## src/rtl/game_frame_serializer.sv

```systemverilog
// Captures encoder frames on the rising edge of the ready level and shifts them out
// MSB-first over a mode-0 SPI link, holding one further frame in a pending buffer.
package game_state_pkg;
   localparam int ROWS = 10;
   localparam int COLS = 20;
   typedef logic [ROWS-1:0][COLS-1:0] game_state_t;
endpackage

module game_frame_serializer #(
   parameter int SCLK_DIV   = 24,
   parameter int GAP_CYCLES = 48
) (
   input  logic                        HSOSC_clk,
   input  logic                        reset_n,
   input  logic                        GAME_new_frame_ready,
   input  game_state_pkg::game_state_t GAME_next_frame,
   output logic                        SPI_sclk,
   output logic                        SPI_mosi,
   output logic                        SPI_cs_n,
   output logic                        TX_busy,
   output logic                        TX_frame_done,
   output logic                        TX_overrun,
   output logic [1:0]                  dbg_state_o
);
   import game_state_pkg::*;

   localparam int FRAME_W = ROWS * COLS;
   localparam int DIV_W   = $clog2(SCLK_DIV + 1);
   localparam int GAP_W   = $clog2(GAP_CYCLES + 1);
   localparam logic [DIV_W-1:0] DIV_LAST = DIV_W'(SCLK_DIV - 1);
   localparam logic [7:0]       LAST_BIT = 8'(FRAME_W - 1);
   // The IDLE cycle before a queued frame starts is part of the cs_n-high gap.
   localparam logic [GAP_W-1:0] GAP_LAST = GAP_W'((GAP_CYCLES >= 2) ? GAP_CYCLES - 2 : 0);

   typedef enum logic [1:0] {IDLE = 2'd0, SHIFT = 2'd1, GAP = 2'd2} state_e;

   state_e               state_q;
   logic                 ready_q;
   logic                 pending_q;
   logic [FRAME_W-1:0]   pending_buf_q;
   logic [FRAME_W-1:0]   shift_reg_q;
   logic [7:0]           bit_cnt_q;
   logic [DIV_W-1:0]     div_cnt_q;
   logic [GAP_W-1:0]     gap_cnt_q;
   logic                 sclk_q;
   logic                 mosi_q;
   logic                 cs_n_q;
   logic                 frame_done_q;
   logic                 overrun_q;

   logic                 edge_d;
   logic                 consume_d;
   logic [FRAME_W-1:0]   frame_flat_d;

   // Flatten so screen[0] bit 19 lands in the MSB and leaves the link first.
   always_comb begin
      frame_flat_d = '0;
      for (int r = 0; r < ROWS; r++) begin
         frame_flat_d[FRAME_W-1-COLS*r -: COLS] = GAME_next_frame[r];
      end
   end

   assign edge_d    = GAME_new_frame_ready & ~ready_q;
   assign consume_d = (state_q == IDLE) & pending_q;

   always_ff @(posedge HSOSC_clk) begin
      if (!reset_n) begin
         state_q       <= IDLE;
         ready_q       <= 1'b0;
         pending_q     <= 1'b0;
         pending_buf_q <= '0;
         shift_reg_q   <= '0;
         bit_cnt_q     <= '0;
         div_cnt_q     <= '0;
         gap_cnt_q     <= '0;
         sclk_q        <= 1'b0;
         mosi_q        <= 1'b0;
         cs_n_q        <= 1'b1;
         frame_done_q  <= 1'b0;
         overrun_q     <= 1'b0;
      end else begin
         ready_q      <= GAME_new_frame_ready;
         frame_done_q <= 1'b0;
         overrun_q    <= 1'b0;

         if (edge_d) begin
            pending_buf_q <= frame_flat_d;
            pending_q     <= 1'b1;
            overrun_q     <= pending_q & ~consume_d;
         end else if (consume_d) begin
            pending_q <= 1'b0;
         end

         case (state_q)
            IDLE: begin
               if (pending_q) begin
                  state_q     <= SHIFT;
                  shift_reg_q <= {pending_buf_q[FRAME_W-2:0], 1'b0};
                  mosi_q      <= pending_buf_q[FRAME_W-1];
                  cs_n_q      <= 1'b0;
                  sclk_q      <= 1'b0;
                  bit_cnt_q   <= '0;
                  div_cnt_q   <= '0;
               end
            end
            SHIFT: begin
               if (div_cnt_q == DIV_LAST) begin
                  div_cnt_q <= '0;
                  if (!sclk_q) begin
                     sclk_q <= 1'b1;
                  end else begin
                     sclk_q <= 1'b0;
                     if (bit_cnt_q == LAST_BIT) begin
                        cs_n_q       <= 1'b1;
                        mosi_q       <= 1'b0;
                        frame_done_q <= 1'b1;
                        gap_cnt_q    <= '0;
                        state_q      <= GAP;
                     end else begin
                        bit_cnt_q   <= bit_cnt_q + 8'd1;
                        mosi_q      <= shift_reg_q[FRAME_W-1];
                        shift_reg_q <= {shift_reg_q[FRAME_W-2:0], 1'b0};
                     end
                  end
               end else begin
                  div_cnt_q <= div_cnt_q + DIV_W'(1);
               end
            end
            GAP: begin
               if (gap_cnt_q == GAP_LAST) begin
                  state_q <= IDLE;
               end else begin
                  gap_cnt_q <= gap_cnt_q + GAP_W'(1);
               end
            end
            default: state_q <= IDLE;
         endcase
      end
   end

   assign SPI_sclk      = sclk_q;
   assign SPI_mosi      = mosi_q;
   assign SPI_cs_n      = cs_n_q;
   assign TX_busy       = (state_q != IDLE);
   assign TX_frame_done = frame_done_q;
   assign TX_overrun    = overrun_q;
   assign dbg_state_o   = state_q;

endmodule

```

## config.mk

```make
export PLATFORM = ihp-sg13g2
export DESIGN_NAME = game_frame_serializer
export DESIGN_NICKNAME = d
export VERILOG_FILES = /design/src/rtl/game_frame_serializer.sv
export SDC_FILE = /design/constraint.sdc
export NUM_CORES = 1
export LEC_CHECK = 0
export BUFFER_PORTS_ARGS = -buffer_cell sg13g2_buf_2
export CAP_MARGIN = 20
export CORE_ASPECT_RATIO = 1.5
export CORE_MARGIN = 22
export CORE_UTILIZATION = 36
export CTS_BUF_LIST = sg13g2_buf_4 sg13g2_buf_8
export DETAILED_ROUTE_END_ITERATION = 7
export GPL_ROUTABILITY_DRIVEN = 0
export PLACE_DENSITY = 0.64
export SLEW_MARGIN = 5
export SYNTH_ARGS = -nofsm -noshare
export SYNTH_HDL_FRONTEND = slang
export SYNTH_SLANG_ARGS = --single-unit
export TNS_END_PERCENT = 5
```

## constraint.sdc

```tcl
create_clock -name HSOSC_clk -period 1.3 [get_ports HSOSC_clk]
set_input_delay 0.26 -clock HSOSC_clk [delete_from_list [all_inputs] [get_ports HSOSC_clk]]
set_output_delay 0.26 -clock HSOSC_clk [all_outputs]
set_load 0.02 [all_outputs]
```

==> results.md <==
STA:
- After layout, the minimum clock period comes to 1349 ps.
- Clock skew on the completed layout was measured at 17.23 ps.
- The number of setup violations in the final report is 91.
- Setup repair after global routing could not meet its margin everywhere.
- Headroom to the max-slew limit came out at 87.71%.
- The upper clock frequency limit is 741.3 MHz.
- The max-fanout violation count was 0.
- The worst setup slack after layout is -49.03 ps.
- At the pin with the least slew margin, the transition time is 308.1 ps.
- The share of the clock period used by the worst path is 103.8%.
- The number of hold violations in the final report is 0.
- The max-slew violation count is 0.

Place:
- In this run, placement finished with an instance count of 3,194.
- The number of input and output port buffers inserted is 210.
- Once detailed placement completed, the half-perimeter wirelength came to 64,130 um.
- The post-place instance area is 0.04832 mm^2.

Routing:
- The routed design has 80,770 um of wire.
- The DRC violations left is 0.
- The routed length per placed instance is 24.66 um.
- The first detailed-routing pass ran for 5 iterations.
- The initial detailed-routing violation count is 687.
- The number of vias per cell after detailed routing is 5.470.
- Once detail routing completed, the nets flagged for antenna violations numbered 0.
- The detailed-route via count is 17.91k.

Critical path:
- The number of cells on the worst reg-to-reg path is 9.
- The category of the critical setup timing path is reg -> reg.
- STA classifies the critical path startpoint as a flip-flop.
- The type of element capturing the critical path is a flip-flop.
- Of all nets on the critical path, the largest fanout is 8.
- Counting buffers and inverters, the worst setup path is 9 cells deep.
- The data required time at the worst endpoint is 1500 ps.
- For this design, the slowest cell found on the critical path is sg13g2_dfrbpq_1.
- The critical path goes through and3_2 > nand4_1 > and2_2 > buf_8 > buf_16 > buf_16 > buf_16 > mux2_1 > a21oi_2.
- Among the stages of the critical path, the cell type that occurs most often is sg13g2_buf_16.
- The worst stage delay on the critical path is 180 ps.
- Among cell families on the critical path, the largest total delay comes from simple AND/OR/NAND/NOR gates.
- Data arrives at the worst endpoint at 1550 ps.
- The number of buffers and inverters on the critical path is 4.

Logic synthesis:
- After synthesis the cells add up to 0.04167 mm^2.
- The most repeated cell in the gate-level netlist after synthesis is sg13g2_nand2_1.
- The proportion of netlist area held by the largest area contributor is 50.20%.
- The synthesized area per cell is 17.41 um^2.
- The cell taking the most area after synthesis is sg13g2_dfrbpq_1.
- The number of flip-flops and latches in the synthesized netlist is 427.
- In the synthesized netlist, the cells that appear most often are 609 x sg13g2_nand2_1, 462 x sg13g2_a21oi_1, 427 x sg13g2_dfrbpq_1, 198 x sg13g2_and3_1, 197 x sg13g2_mux2_1.
- The cell count after synthesis came out at 2,394.
- The post-synthesis sequential area ratio is 50.20%.
- By area the synthesized netlist is led by sg13g2_dfrbpq_1 50%, sg13g2_nand2_1 11%, sg13g2_a21oi_1 10%.
- The most used flip-flop cell after synthesis is sg13g2_dfrbpq_1.
- The count of different cell masters after synthesis is 35.
- The number of synthesis warnings is 1.

CTS:
- The total clock sinks is 427.
- The H-tree depth is 3.
- The clock insertion delay at the later pin of the skew report is 340 ps.
- The number of buffers between clock root and the deepest sink is 3.
- Clock tree synthesis selected as its root buffer the cell sg13g2_buf_8.
- The total clock buffers created by CTS is 63.
- TritonCTS built the clock tree.
- The clock edge transition at the registers on the reported setup and hold paths is 30 ps.

Cells and area:
- Once layout is complete, the cells apart from fillers number 3,275.
- Compared with the post-synthesis result, the final layout area differs by 20.74%.
- The layout has 7,072 filler cells.
- The final standard cell area without fillers is 0.05031 mm^2.
- The post-route netlist has 19.15% of its cells at a drive strength greater than 1.
- The net total in the final layout is 3,476.
- The repair_antennas step left the layout with diodes totalling 0.
- Cells fill 43.61% of the core in the end.

GRT:
- For this run the aggregate overflow at the end of global routing stands at 0.
- Global routing consumed, on the Metal4 layer, 0% of the routing resources.
- The initial antenna violation count is 0.
- The Metal3 demand-to-capacity share in global routing is 11.18%.
- Global routing consumed, over all layers together, 7.093% of the routing resources.
- Entering global routing, the biggest net connects 9 pins.
- Global routing consumed, on the Metal2 layer, 17.86% of the routing resources.
- The number of global-route vias before repair was 19.22k.
- The layer carrying the most global-route usage is Metal2.
- The first-pass GRT wire length is 126,300 um.

Power and ir drop:
- The highest ir drop seen on vdd is 16,250 uV.
- The power density relative to cell area is 668.2 mW/mm^2.
- Summed over all cells, the static leakage comes to 4305 nW.

Die:
- Tap insertion was completed with 0 tapcells.
- Measured along the x axis, the die boundary spans 321.8 um.
- The die area is 0.1482 mm^2.
- 211 I/O pins were placed.
- The floorplan has 110 rows.
- For this configuration, the core starts out at a cell density of 36.12%.
- The total core area is 0.1154 mm^2.
- From bottom edge to top edge, the die measures 460.7 um.

Min path:
- The type of the most critical hold path is in -> reg.
- The cell count of the worst hold path is 3.

Run status:
- The checks that failed: negative setup slack.
- The flow ran to the end, but the final reports show violations.

Run:
- The total of max-cap violations is 0.
-- routing by layer --
layer	part of all wire, %	wire length, um
Metal3	44	35390
Metal4	1.1	865
Metal2	55	44510
Metal5	0	0
-- metrics by stage --
step	hold slack, ps	worst slack, ps	setup TNS (ps)	power (mW)
3_3_place_gp	267.5	-9.224	-131.1	26.56
6_report	91.41	-49.03	-1784	33.62
4_1_cts	38.62	-32.79	-690.5	33.82
2_1_floorplan	245.8	34.45	0	23.63
3_5_place_dp	270.2	-209.0	-7090	26.66
5_1_grt	18.67	-147.8	-17330	35.11
-- flip-flops by register name, summed over array words and instances (netlist names) --
| name | flops |
|---|---|
| TX_frame_done | 1 |
| pending_buf_q | 200 |
| SPI_cs_n | 1 |
| pending_q | 1 |
| shift_reg_q | 199 |
| SPI_mosi | 1 |
| bit_cnt_q | 8 |
| ready_q | 1 |
| gap_cnt_q | 6 |
| dbg_state_o | 2 |
| SPI_sclk | 1 |
| TX_overrun | 1 |
| div_cnt_q | 5 |
-- worst min-delay path, cell delays in order --
cell and delay, ps:
sg13g2_buf_2 60, sg13g2_nand2_1 30, sg13g2_a21oi_1 50
-- cell families after synthesis --
group | after synthesis | share of synthesized area, %
AOI/OAI and AO/OA | 639 | 16.00
xor gates and xnor gates | 3 | 0.1045
buffers and inverters | 237 | 6.558
DFF | 427 | 50.20
muxes | 197 | 8.578
other | 1 | 0.01742
and+or+nand+nor | 890 | 18.54
-- power breakdown --
group          internal (mW)  switching [mW]
Sequential              19.1           0.360
Combinational           2.78            4.21
Clock                   3.74            3.38
-- what timing repair did --
item | 4_1_cts | 5_1_grt
setup buffers | 12 | 3
endpoints found under the setup margin | 120 | 206
pin swaps | 18 | 3
resized for setup | 25 | 14
hold buffers | 0 | 0
endpoints found under the hold margin | 0 | 0
-- path summary, 6_finish.rpt --
| kind | endpoint | slack (ps) | from |
|---|---|---|---|
| worst max-delay path | shift_reg_q[166] | -50 | bit_cnt_q[0] |
| worst min-delay path | pending_buf_q[127] | 90 | GAME_next_frame[67] |
| worst max register to register | shift_reg_q[166] | -50 | bit_cnt_q[0] |
| worst min register to register | gap_cnt_q[5] | 280 | gap_cnt_q[5] |
-- cell type report --
class	instances	area (um^2)	area share (%)
Sequential cell	427	20920	41.58
Multi-Input combinational cell	1729	18030	35.83
Timing Repair Buffer	616	6653	13.22
Tie cell	427	3099	6.160
Clock buffer	66	1557	3.094
Inverter	9	48.99	0.09737
Clock inverter	1	7.258	0.01443
-- cells in the final DEF (no fill, tap or decap), drive strengths merged --
master,Yosys,routed
dfrbpq,427,427
nand3,15,15
or2,3,3
nand3b,3,3
nand2,609,609
nor4,3,3
tiehi,1,427
nor2b,6,6
a21o,4,4
and2,4,4
inv,9,10
nor2,19,19
xnor2,1,1
o21ai,15,15
nand2b,6,6
nand4,8,8
mux2,197,197
or4,2,2
nor3,12,12
buf,228,682
a21oi,619,619
a22oi,1,1
and3,199,199
and4,1,1
xor2,2,2
No activity file was read; power rests on OpenSTA's default activity.
